[config.mk]
export PLATFORM = asap7
export DESIGN_NAME = fpu_issue
export DESIGN_NICKNAME = d
export VERILOG_FILES = /design/src/rtl/fpu_issue.sv
export SDC_FILE = /design/constraint.sdc
export NUM_CORES = 1
export LEC_CHECK = 0
export BUFFER_PORTS_ARGS = -buffer_cell BUFx4_ASAP7_75t_R
export CORE_AREA = 2.5 2.5 21.1 21.3
export CORNER = TC
export DETAILED_ROUTE_END_ITERATION = 7
export DIE_AREA = 0 0 23.6 23.8
export GPL_TIMING_DRIVEN = 0
export HOLD_SLACK_MARGIN = 10.0
export PLACE_DENSITY = 0.5
export SLEW_MARGIN = 20
export SYNTH_ARGS = -nofsm -noshare
export SYNTH_HDL_FRONTEND = slang
export SYNTH_SLANG_ARGS = --single-unit
[constraint.sdc]
# times in ps, capacitances in fF
create_clock -name clk -period 290 [get_ports clk]
set_clock_uncertainty 5 [all_clocks]
set_input_delay 14.5 -clock clk [delete_from_list [all_inputs] [get_ports clk]]
set_output_delay 14.5 -clock clk [all_outputs]
set_load 5 [all_outputs]
[src/rtl/fpu_issue.sv]
// rtl/fpu_issue.sv - FPU front-end sequencer launching add/mul/div units
module fpu_issue #(
    parameter int TIMEOUT = 63
) (
    input  logic        clk,
    input  logic        rst_n,
    input  logic        req,
    input  logic [5:0]  cmd,
    input  logic [30:0] opa,
    input  logic [30:0] opb,
    output logic        ready,
    output logic        done,
    output logic [30:0] res,
    output logic        ovf,
    output logic        err,
    output logic [30:0] u_in1,
    output logic [30:0] u_in2,
    output logic        add_start,
    output logic        mul_start,
    output logic        div_start,
    input  logic        add_stop,
    input  logic        mul_stop,
    input  logic        div_stop,
    input  logic [30:0] add_out,
    input  logic [30:0] mul_out,
    input  logic [30:0] div_out,
    input  logic        add_ovf,
    input  logic        mul_ovf,
    input  logic        div_ovf
);

    typedef enum logic [1:0] {
        S_IDLE  = 2'd0,
        S_START = 2'd1,
        S_WAIT  = 2'd2,
        S_DONE  = 2'd3
    } state_t;

    // Last WAIT cycle: the counter starts at 0 in the first WAIT cycle,
    // so TIMEOUT WAIT cycles have elapsed when it shows TIMEOUT-1.
    localparam logic [7:0] CNT_LAST = 8'(TIMEOUT - 1);

    state_t      state;
    state_t      state_next;
    logic [5:0]  cmd_r;
    logic [7:0]  cnt;
    logic        accept;
    logic        legal;
    logic        div_zero;
    logic        timeout_hit;
    logic        sel_stop;
    logic [30:0] sel_out;
    logic        sel_ovf;

    assign ready = (state == S_IDLE);

    // Route the stop/result/overflow of the unit selected by the latched command
    always_comb begin
        sel_stop = 1'b0;
        sel_out  = '0;
        sel_ovf  = 1'b0;
        case (cmd_r)
            6'd1, 6'd2: begin
                sel_stop = add_stop;
                sel_out  = add_out;
                sel_ovf  = add_ovf;
            end
            6'd3: begin
                sel_stop = mul_stop;
                sel_out  = mul_out;
                sel_ovf  = mul_ovf;
            end
            6'd4: begin
                sel_stop = div_stop;
                sel_out  = div_out;
                sel_ovf  = div_ovf;
            end
            default: ;
        endcase
    end

    // Next-state decode; commands that need no unit go straight to DONE
    always_comb begin
        state_next  = state;
        accept      = 1'b0;
        legal       = (cmd >= 6'd1) && (cmd <= 6'd4);
        div_zero    = (cmd == 6'd4) && (opb[23:0] == 24'd0);
        timeout_hit = (cnt == CNT_LAST);
        case (state)
            S_IDLE: begin
                if (req) begin
                    accept     = 1'b1;
                    state_next = (legal && !div_zero) ? S_START : S_DONE;
                end
            end
            S_START: state_next = S_WAIT;
            S_WAIT: begin
                if (sel_stop || timeout_hit) begin
                    state_next = S_DONE;
                end
            end
            S_DONE:  state_next = S_IDLE;
            default: state_next = S_IDLE;
        endcase
    end

    // State register
    always_ff @(posedge clk or negedge rst_n) begin
        if (!rst_n) begin
            state <= S_IDLE;
        end else begin
            state <= state_next;
        end
    end

    // Operand capture, start pulses, wait counter and registered results
    always_ff @(posedge clk or negedge rst_n) begin
        if (!rst_n) begin
            cmd_r     <= '0;
            u_in1     <= '0;
            u_in2     <= '0;
            res       <= '0;
            ovf       <= 1'b0;
            err       <= 1'b0;
            done      <= 1'b0;
            add_start <= 1'b0;
            mul_start <= 1'b0;
            div_start <= 1'b0;
            cnt       <= '0;
        end else begin
            add_start <= 1'b0;
            mul_start <= 1'b0;
            div_start <= 1'b0;
            done      <= 1'b0;

            if (accept) begin
                cmd_r <= cmd;
                u_in1 <= opa;
                u_in2 <= (cmd == 6'd2) ? {~opb[30], opb[29:0]} : opb;
                res   <= '0;
                ovf   <= 1'b0;
                err   <= 1'b0;
                if (!legal) begin
                    err  <= 1'b1;
                    done <= 1'b1;
                end else if (div_zero) begin
                    res  <= opa;
                    ovf  <= 1'b1;
                    done <= 1'b1;
                end else begin
                    add_start <= (cmd == 6'd1) || (cmd == 6'd2);
                    mul_start <= (cmd == 6'd3);
                    div_start <= (cmd == 6'd4);
                end
            end

            if (state == S_START) begin
                cnt <= '0;
            end else if (state == S_WAIT) begin
                cnt <= cnt + 8'd1;
            end

            // A stop in the timeout cycle takes precedence over the abort
            if (state == S_WAIT) begin
                if (sel_stop) begin
                    res  <= sel_out;
                    ovf  <= sel_ovf;
                    done <= 1'b1;
                end else if (timeout_hit) begin
                    res  <= '0;
                    ovf  <= 1'b0;
                    err  <= 1'b1;
                    done <= 1'b1;
                end
            end
        end
    end

endmodule

* Yosys cells after proc, flatten, opt, wreduce, memory -nomap -nowiden
Index checks and enable logic that the tools add are counted.
Storage, ports and cells: word-level logic and storage cells 84, bits in registers 115, bits of input ports 170, output and inout port bits 100
Cells by class: add/subtract/negate cells 1, reductions and logical operators 11, bitwise operators 1, eq/ne operators 14, magnitude comparators 2, multiplexer cells 43
Operators with widths (number):
- 31-bit two-way mux | 7
- 31-bit one-hot mux with 3 select lines | 1
- 1-bit two-way mux | 27
- 6-bit by 2-bit == test with 1-bit output, second input constant | 4
- 24-bit zero test | 1
- 8-bit two-way mux | 2
- 6-bit by 1-bit == test with 1-bit output, second input constant | 2
- 6-bit by 3-bit == test with 1-bit output, second input constant | 2
- 8-bit by 1-bit adder with 8-bit output, second input constant | 1
- 8-bit by 6-bit == test with 1-bit output, second input constant | 1
- 2-bit one-hot mux with 4 select lines | 1
- 6-bit by 1-bit greater-or-equal comparator with 1-bit output, second input constant | 1
- 6-bit by 3-bit <= comparator with 1-bit output, second input constant | 1
- 2-bit two-way mux | 3
- 1-bit one-hot mux with 3 select lines | 2
- 2-bit == test, second input constant | 2
- 2-bit != test, second input constant | 2
- 1-bit logical AND | 3
- 2-bit by 1-bit == test with 1-bit output, second input constant | 1
- 2-bit zero test | 1
- 1-bit logical OR | 2
- 2-bit AND reduction | 1
- 2-bit nonzero test | 1
- 2-bit OR reduction | 1
- other kinds (2) | 2

* Longest topological paths before layout
Gate-level depths: netlist of run 1.
depth in word-level cells 8, mapped depth 7, depth with buffers taken out 5

* Worst setup path after synthesis of run 1
OpenSTA, ideal clock, no wires.
path kind register to register, start point register cmd_r[1], end point register res[21], path buffers 2, cell stages (with the launch flop) 8, slack -5.4 ps, library setup time 21.5 ps, clock period less this slack 295.4 ps, required time 263.5 ps, arrival time 268.9 ps, cells stage by stage DFFASRHQNx1 XOR2x1 AND3x1 AO221x1 BUFx3 OAI21x1 BUFx6f AO32x1
Between the ends: cells in the longest elaborated chain, start to end 5, elaborated cells on any way between the ends 9, classes of those cells 4 x eq/ne; 4 x mux; 1 x reduce/logical
RTL lines:
- start, declared | line 45 | logic [5:0] cmd_r;
- start signal, assigned | line 137 | cmd_r <= cmd;
- 6-bit by 1-bit == test with 1-bit output or 6-bit by 2-bit == test with 1-bit output (tied branches) | line 62 | case (cmd_r)
- 2-bit OR reduction | line 62
- 31-bit one-hot mux with 3 select lines or 1-bit one-hot mux with 3 select lines (tied branches) | line 62
- 31-bit two-way mux (*) | line 165 | if (sel_stop) begin
- 31-bit two-way mux (*) | line 164 | if (state == S_WAIT) begin
- end signal, assigned | line 147 | res <= opa;
- end signal, assigned | line 166 | res <= sel_out;
- end, declared | line 13 | output logic [30:0] res,
Mark *: on every way between the ends. The rest lies on a longest branch, timed or not. A chain may end at the register's enable or synchronous reset.

* Worst setup path after layout of run 1
start point register cmd_r[5], end point register res[12]
The elaborated chain is that of the path after synthesis.

==> impl_metrics.py, run 1 <==
metrics = {
    "status": {
        "run_status": "finished, violations left",
        "violations_in_the_final_reports": "negative setup slack",
    },
    "drt": {
        "m4WireLength_um": 474,
        "route.detailed.vias_per_inst": 6.217,
        "detail_route.drc_violations": 0,
        "post_drt_wl_per_cell_um": 2.403,
        "totalWireLength_mm": 3.771,
        "drt.antenna.violating_nets": 0,
        "dr.pass1.iters": 4,
        "routed-via-count": 9754,
        "m3WireLength_mm": 1.733,
        "initial_detailed_routing_violation_count": 180,
        "detail_route.wirelength.m2_mm": 1.251,
    },
    "logic_synthesis": {
        "synth-seq-area-share_pct": 51.21,
        "synth_common_cells": "INVx1 (116), DFFASRHQNx1 (115), AO21x1 (75)",
        "post_synth_instance_area_um2": 85.13,
        "share_of_synthesized_flip_flops_with_an_asynchronous_set_or_reset_pct": 100.0,
        "synth_seq_cells": 115,
        "synth.largest_area_cell": "DFFASRHQNx1",
        "synth.distinct_cells": 31,
        "synthesis.area_per_instance_um2": 0.1455,
        "post-synth-top-area-fraction_pct": 51.21,
        "synth.yosys.warnings": 1,
        "synth_ff_type": "DFFASRHQNx1",
        "synth_area_leaders": "DFFASRHQNx1 (51%), AO32x1 (9.0%), AO21x1 (7.7%), AND2x2 (6.6%), AO222x2 (6.6%)",
        "netlist_instances": 585,
        "yosysMostFrequentCell": "INVx1",
    },
    "worst_setup_path": {
        "timing.critical_path.slowest_stage_cell": "DFFASRHQNx1",
        "critical_path.endpoint_type": "flop",
        "worst-setup-path-type": "flop to flop",
        "critical-path-top-cell-by-count": "BUFx6f",
        "critical_path_arrival_ps": 356,
        "critical_path_buf_inv_count": 3,
        "max_stage_delay_ps": 63,
        "critical_path.startpoint_type": "flop",
        "timing.critical_path.fanout_max": 7,
        "critical_path.top_delay_family": "compound AO/OA/AOI/OAI gates",
        "path_cells": "AND3x4 -> BUFx6f -> AND4x2 -> AO221x2 -> OAI21x1 -> BUFx6f -> BUFx12f -> AO32x1",
        "critPathRequiredTime_ps": 347,
    },
    "finish": {
        "diodes": 0,
        "fraction_of_layout_cells_with_a_size_suffix_above_1_pct": 62.74,
        "final_net_count": 1591,
        "area_growth_from_synthesis_to_layout_pct": 88.64,
    },
    "sta": {
        "final.period_utilization_pct": 103.2,
        "final-max-slew-violation-count": 0,
        "setup_tns_ps": -212.7,
        "final_hold_vio_count": 0,
        "tmin_final_ps": 299.2,
        "relSlewSlack_pct": 39.05,
        "final_critical_path_setup_slack_ps": -9.237,
        "max_freq_mhz": 3342,
        "measured_slew_at_the_worst_slew_check_pin_ps": 195.0,
        "setup-violations-final": 27,
        "rsz_0062_raised_after_global_routing": "yes",
    },
    "power_and_ir_drop": {
        "power.leakage_nw": 161.2,
        "cellPowerDensity_nw_per_um2": 6244,
        "p_total_w": 0.001003,
        "max-vdd-ir-drop_v": 0.003096,
    },
    "die": {
        "die_area_um2": 561.7,
        "core_um2": 340.1,
        "effective_utilization_at_floorplan_pct": 25.03,
        "die_height_um": 23.80,
        "floorplan.io_pins": 270,
        "die_x_um": 23.60,
        "placement_rows": 68,
    },
    "global_route": {
        "grt_pass1_vias": 8508,
        "grt_start_max_net_pins": 43,
        "grt_usage_pct": 7.365,
        "overflow": 0,
        "wire_length_of_the_first_global_routing_pass_mm": 5.072,
    },
    "clock_tree": {
        "htreeDepth": 4,
        "cts-buffers-inserted": 17,
        "count_of_clock_tree_sinks": 115,
        "clkLatencyLatePin_ps": 83,
        "tritoncts": "built",
        "clkSlewWorstSetupHoldPaths_ps": 14,
        "clock-root-buffer": "BUFx4",
        "clock_tree.buffer_depth": 2,
    },
    "placement": {
        "finalWeightedCongestion": 0.5393,
        "final_hpwl_dp_mm": 2.643,
        "port_buffers": 269,
    },
    "flow_run": {
        "max-cap-violations": 0,
    },
    "hold_path": {
        "hp-class": "input pin to flop",
    },
}
cells by family after synthesis:
family	count (synthesis)	synth area share, %
AOI/OAI and AO/OA	185	24.99
DFF	115	51.21
buffers and inverters	161	10.09
xor gates and xnor gates	4	0.7707
other	1	0.05138
and+or+nand+nor	119	12.90
cell type report:
type | instances | area [um2]
sequential | 115 | 43.59
fill | 1730 | 179.5
timing repair buffer | 705 | 60.55
tap | 136 | 3.966
buffer | 43 | 3.805
clock inverter | 6 | 0.4666
tie | 115 | 5.030
inverter | 116 | 5.103
multi-input combinational | 308 | 33.23
clock buffer | 25 | 4.855
metal layers:
layer,global-route usage (%),vias to the layer above,share of wire [%]
M6,0,0,0
M5,3.450,4,8.2
M4,4.367,206,13
M7,0,-,0
M1,-,3630,-
M2,14.24,5270,33
M3,14.18,644,46
through the flow:
| stage | area [um2] | cells | setup slack (ps) | hold slack [ps] | util [%] |
|---|---|---|---|---|---|
| global route | 160.6 | 1569 | -18.15 | 11.78 | 47.23 |
| finish | 160.6 | 1569 | -9.237 | 13.65 | 47.23 |
| global placement | 121.6 | 1104 | -48.40 | 43.08 | 35.74 |
| CTS | 147.4 | 1389 | -17.77 | -17.79 | 43.34 |
| floorplan | 90.13 | 699 | -2.180 | -11.66 | - |
| detailed placement | 122.4 | 1106 | -48.48 | 25.07 | 36.01 |
worst paths after layout:
check | from | cells after the start | slack, ps | to
max in group asynchronous | rst_n | 7 | 102 | u_in2[30]
worst max register to register | cmd_r[5] | 8 | -9 | res[12]
worst max-delay path | cmd_r[5] | 8 | -9 | res[12]
worst min register to register | u_in1[27] | 2 | 64 | u_in1[27]
worst min-delay path | div_stop | 4 | 14 | res[30]
min in group asynchronous | rst_n | 5 | 20 | u_in1[27]
state kept, by name, summed over array words and instances, names as in the netlist, 2 cells and up:
signal,cells
cmd_r,6
cnt,8
res,31
state,2
u_in1,31
u_in2,31
power breakdown:
group	leakage [nW]	switching [W]	internal [W]
registers	16.7	0	0.000264
logic	137	0.0000596	0.000123
clock network	7.66	0.000207	0.000349
timing repair:
| action | in CTS | in global routing |
|---|---|---|
| cloned | 3 | 0 |
| hold buffers | 233 | 182 |
| setup endpoints to repair | 35 | 66 |
| setup buffers | 17 | 0 |
| gates resized for setup | 17 | 15 |
| hold endpoints to repair | 185 | 76 |
| pin swaps | 5 | 2 |
cells in the final DEF (no fill, tap or decap), drive strengths merged:
cell type	count
TIEHI	115
BUF	773
OA211	4
OR3	6
XOR2	2
NAND2	6
AO21	75
AO222	32
DFFASRHQN	115
OA21	2
OR2	5
AO221	1
AO32	66
AO22	1
AND4	3
NOR2	12
OAI21	4
AND2	64
INV	122
NOR3	1
AND3	9
XNOR2	2
AND5	1
OR4	7
OR5	4
NAND3	1
tightest hold or removal path, cell delays in order:
cell and delay [ps]:
BUFx4 21, AO221x2 34, BUFx6f 21, AO32x1 23
(Power assumes the default switching activity.)
==> run 2: changes to the inputs <==
Settings changed: SETUP_SLACK_MARGIN from default to 50.0.
==> impl_metrics.py, run 2 (synthesis gave the netlist of run 1 again) <==
metrics = {
    "worst_setup_path": {
        "critical-path-top-cell-by-count": "BUFx6f",
        "critPathRequiredTime_ps": 350,
        "max_stage_delay_ps": 65,
        "ff2ff_setup_slack_ps": -13,
        "timing.critical_path.fanout_max": 10,
        "timing.critical_path.slowest_stage_cell": "DFFASRHQNx1",
        "path_cells": "AND3x4 -> AND3x4 -> AO221x1 -> BUFx6f -> OAI21x1 -> BUFx6f -> BUFx6f -> AO32x1",
        "critical_path_arrival_ps": 363,
        "worst_r2r_startpoint": "cmd_r[4]",
        "crit_path_start": "cmd_r[4]",
        "worst-setup-path-type": "flop to flop",
        "critical_path.startpoint_type": "flop",
        "critical_path.endpoint_type": "flop",
        "r2r-end": "res[18]",
        "timing.reg2reg.worst_path_depth": 8,
    },
    "power_and_ir_drop": {
        "power.leakage_nw": 185.2,
        "max-vdd-ir-drop_v": 0.003067,
        "cellPowerDensity_nw_per_um2": 6081,
    },
    "sta": {
        "measured_slew_at_the_worst_slew_check_pin_ps": 201.3,
        "relSlewSlack_pct": 37.08,
        "max_freq_mhz": 3305,
        "setup-violations-final": 31,
        "final_hold_vio_count": 0,
        "final-max-slew-violation-count": 0,
        "setup_tns_ps": -316.9,
        "final_critical_path_setup_slack_ps": -12.53,
        "rsz_0062_raised_after_global_routing": "yes",
        "tmin_final_ps": 302.5,
        "final.period_utilization_pct": 104.3,
    },
    "placement": {
        "finalWeightedCongestion": 0.5428,
        "final_hpwl_dp_mm": 2.633,
        "detailedPlace.worstSlack_ps": -44.61,
        "port_buffers": 269,
        "postPlaceCellArea_um2": 122.9,
    },
    "global_route": {
        "grt_start_max_net_pins": 45,
        "overflow": 0,
        "grt_usage_pct": 7.530,
        "grt_pass1_vias": 8594,
        "wire_length_of_the_first_global_routing_pass_mm": 5.173,
    },
    "drt": {
        "detail_route.wirelength.m2_mm": 1.302,
        "totalWireLength_mm": 3.869,
        "routed-via-count": 9683,
        "route.detailed.vias_per_inst": 6.098,
        "initial_detailed_routing_violation_count": 152,
        "detail_route.drc_violations": 0,
        "dr.pass1.iters": 4,
        "m4WireLength_um": 487,
        "post_drt_wl_per_cell_um": 2.436,
        "m3WireLength_mm": 1.738,
        "drt.antenna.violating_nets": 0,
    },
    "finish": {
        "biggest_registers_after_layout": "res: 31 flops, u_in1: 31 flops, u_in2: 31 flops",
        "area_growth_from_synthesis_to_layout_pct": 99.57,
        "most_frequent_cells_in_the_layout": "BUFx2 (431), BUFx4 (268), DFFASRHQNx1 (115), TIEHIx1 (115), INVx1 (113)",
        "leading_cell_type_in_the_layout_fill_and_taps_excluded": "BUFx2",
        "final_design_area_no_fill_um2": 169.9,
        "fraction_of_layout_cells_with_a_size_suffix_above_1_pct": 63.50,
        "diodes": 0,
        "final_net_count": 1609,
    },
    "status": {
        "run_status": "finished, violations left",
        "violations_in_the_final_reports": "negative setup slack",
    },
    "hold_path": {
        "min_to": "u_in2[0]",
        "hp-class": "input pin to flop",
        "min-delay-start": "opb[0]",
        "min_path_cells": 6,
    },
    "clock_tree": {
        "count_of_clock_tree_sinks": 115,
        "clkLatencyLatePin_ps": 86,
        "htreeDepth": 4,
        "tritoncts": "built",
        "clock_tree.buffer_depth": 2,
        "clock-root-buffer": "BUFx4",
        "clkSlewWorstSetupHoldPaths_ps": 15,
        "cts-buffers-inserted": 17,
    },
    "die": {
        "die_area_um2": 561.7,
        "placement_rows": 68,
        "die_x_um": 23.60,
        "floorplan.io_pins": 270,
        "core_um2": 340.1,
        "effective_utilization_at_floorplan_pct": 25.03,
        "die_height_um": 23.80,
    },
    "flow_run": {
        "max-cap-violations": 0,
    },
}
## run 2: changes by cell type in the layout (fill, tap and decap cells not counted), sizes merged
cell / previous run / this run
BUF: 773 / 793
INV: 122 / 121
## run 2: routing by layer
metal,GRT usage [%],share of wire (%)
M3,14.02,45
M7,0,0
M5,3.919,8.8
M2,14.21,34
M4,5.107,13
M6,0,0
## run 2: how the worst max path moves through the flow
stage,end,slack (ps),depth (start not counted)
after detailed placement,res[26],-45,7
after global routing,res[18],-22,8
after CTS,res[26],-15,8
final,res[18],-13,8
after floorplan,res[21],-2,7
after global placement,res[28],-46,7
## run 2: timing repair
item                                   CTS  global route
pin swaps                                9            26
gates cloned                             1             9
setup endpoints to repair              104           101
hold buffers                           233           177
setup buffers                           16            13
resized for setup                       45           121
endpoints found under the hold margin  221            95
## run 2: layout make-up
cell class	instances	area (um2)
tie cells	115	5.030
inverters	116	5.147
clock buffers	27	5.161
plain buffers	45	6.094
flip-flops and latches	115	43.59
clock inverters	5	0.3791
fillers	1771	170.2
multi-input cells	308	37.06
repair buffers	721	63.47
well taps	136	3.966
## run 2: power by group
part	switching, W	leakage [nW]	internal, W	total, W
clock	0.000209	8.00	0.000368	0.000577
combinational	0.0000639	160	0.000128	0.000192
sequential	0	16.7	0.000264	0.000264
total	0.000273	185	0.000760	0.00103
## run 2: stage by stage
stage                     hold slack (ps)  utilization, %  std cells  total power, W
after floorplan                    -11.66               -        699       0.0002835
after global placement              42.80           35.77       1104       0.0003591
after detailed placement            28.44           36.13       1107       0.0003649
after CTS                          -19.42           43.58       1389       0.0009942
after global routing                10.81           49.96       1588        0.001066
final                               16.06           49.96       1588        0.001033
## run 2: critical path, delay by kind of cell, from the launching register on
| family | cells | cell delay (ps) |
|---|---|---|
| AOI/OAI and AO/OA | 3 | 78 |
| and+or+nand+nor | 2 | 67 |
| DFF | 1 | 65 |
| buffers and inverters | 3 | 63 |
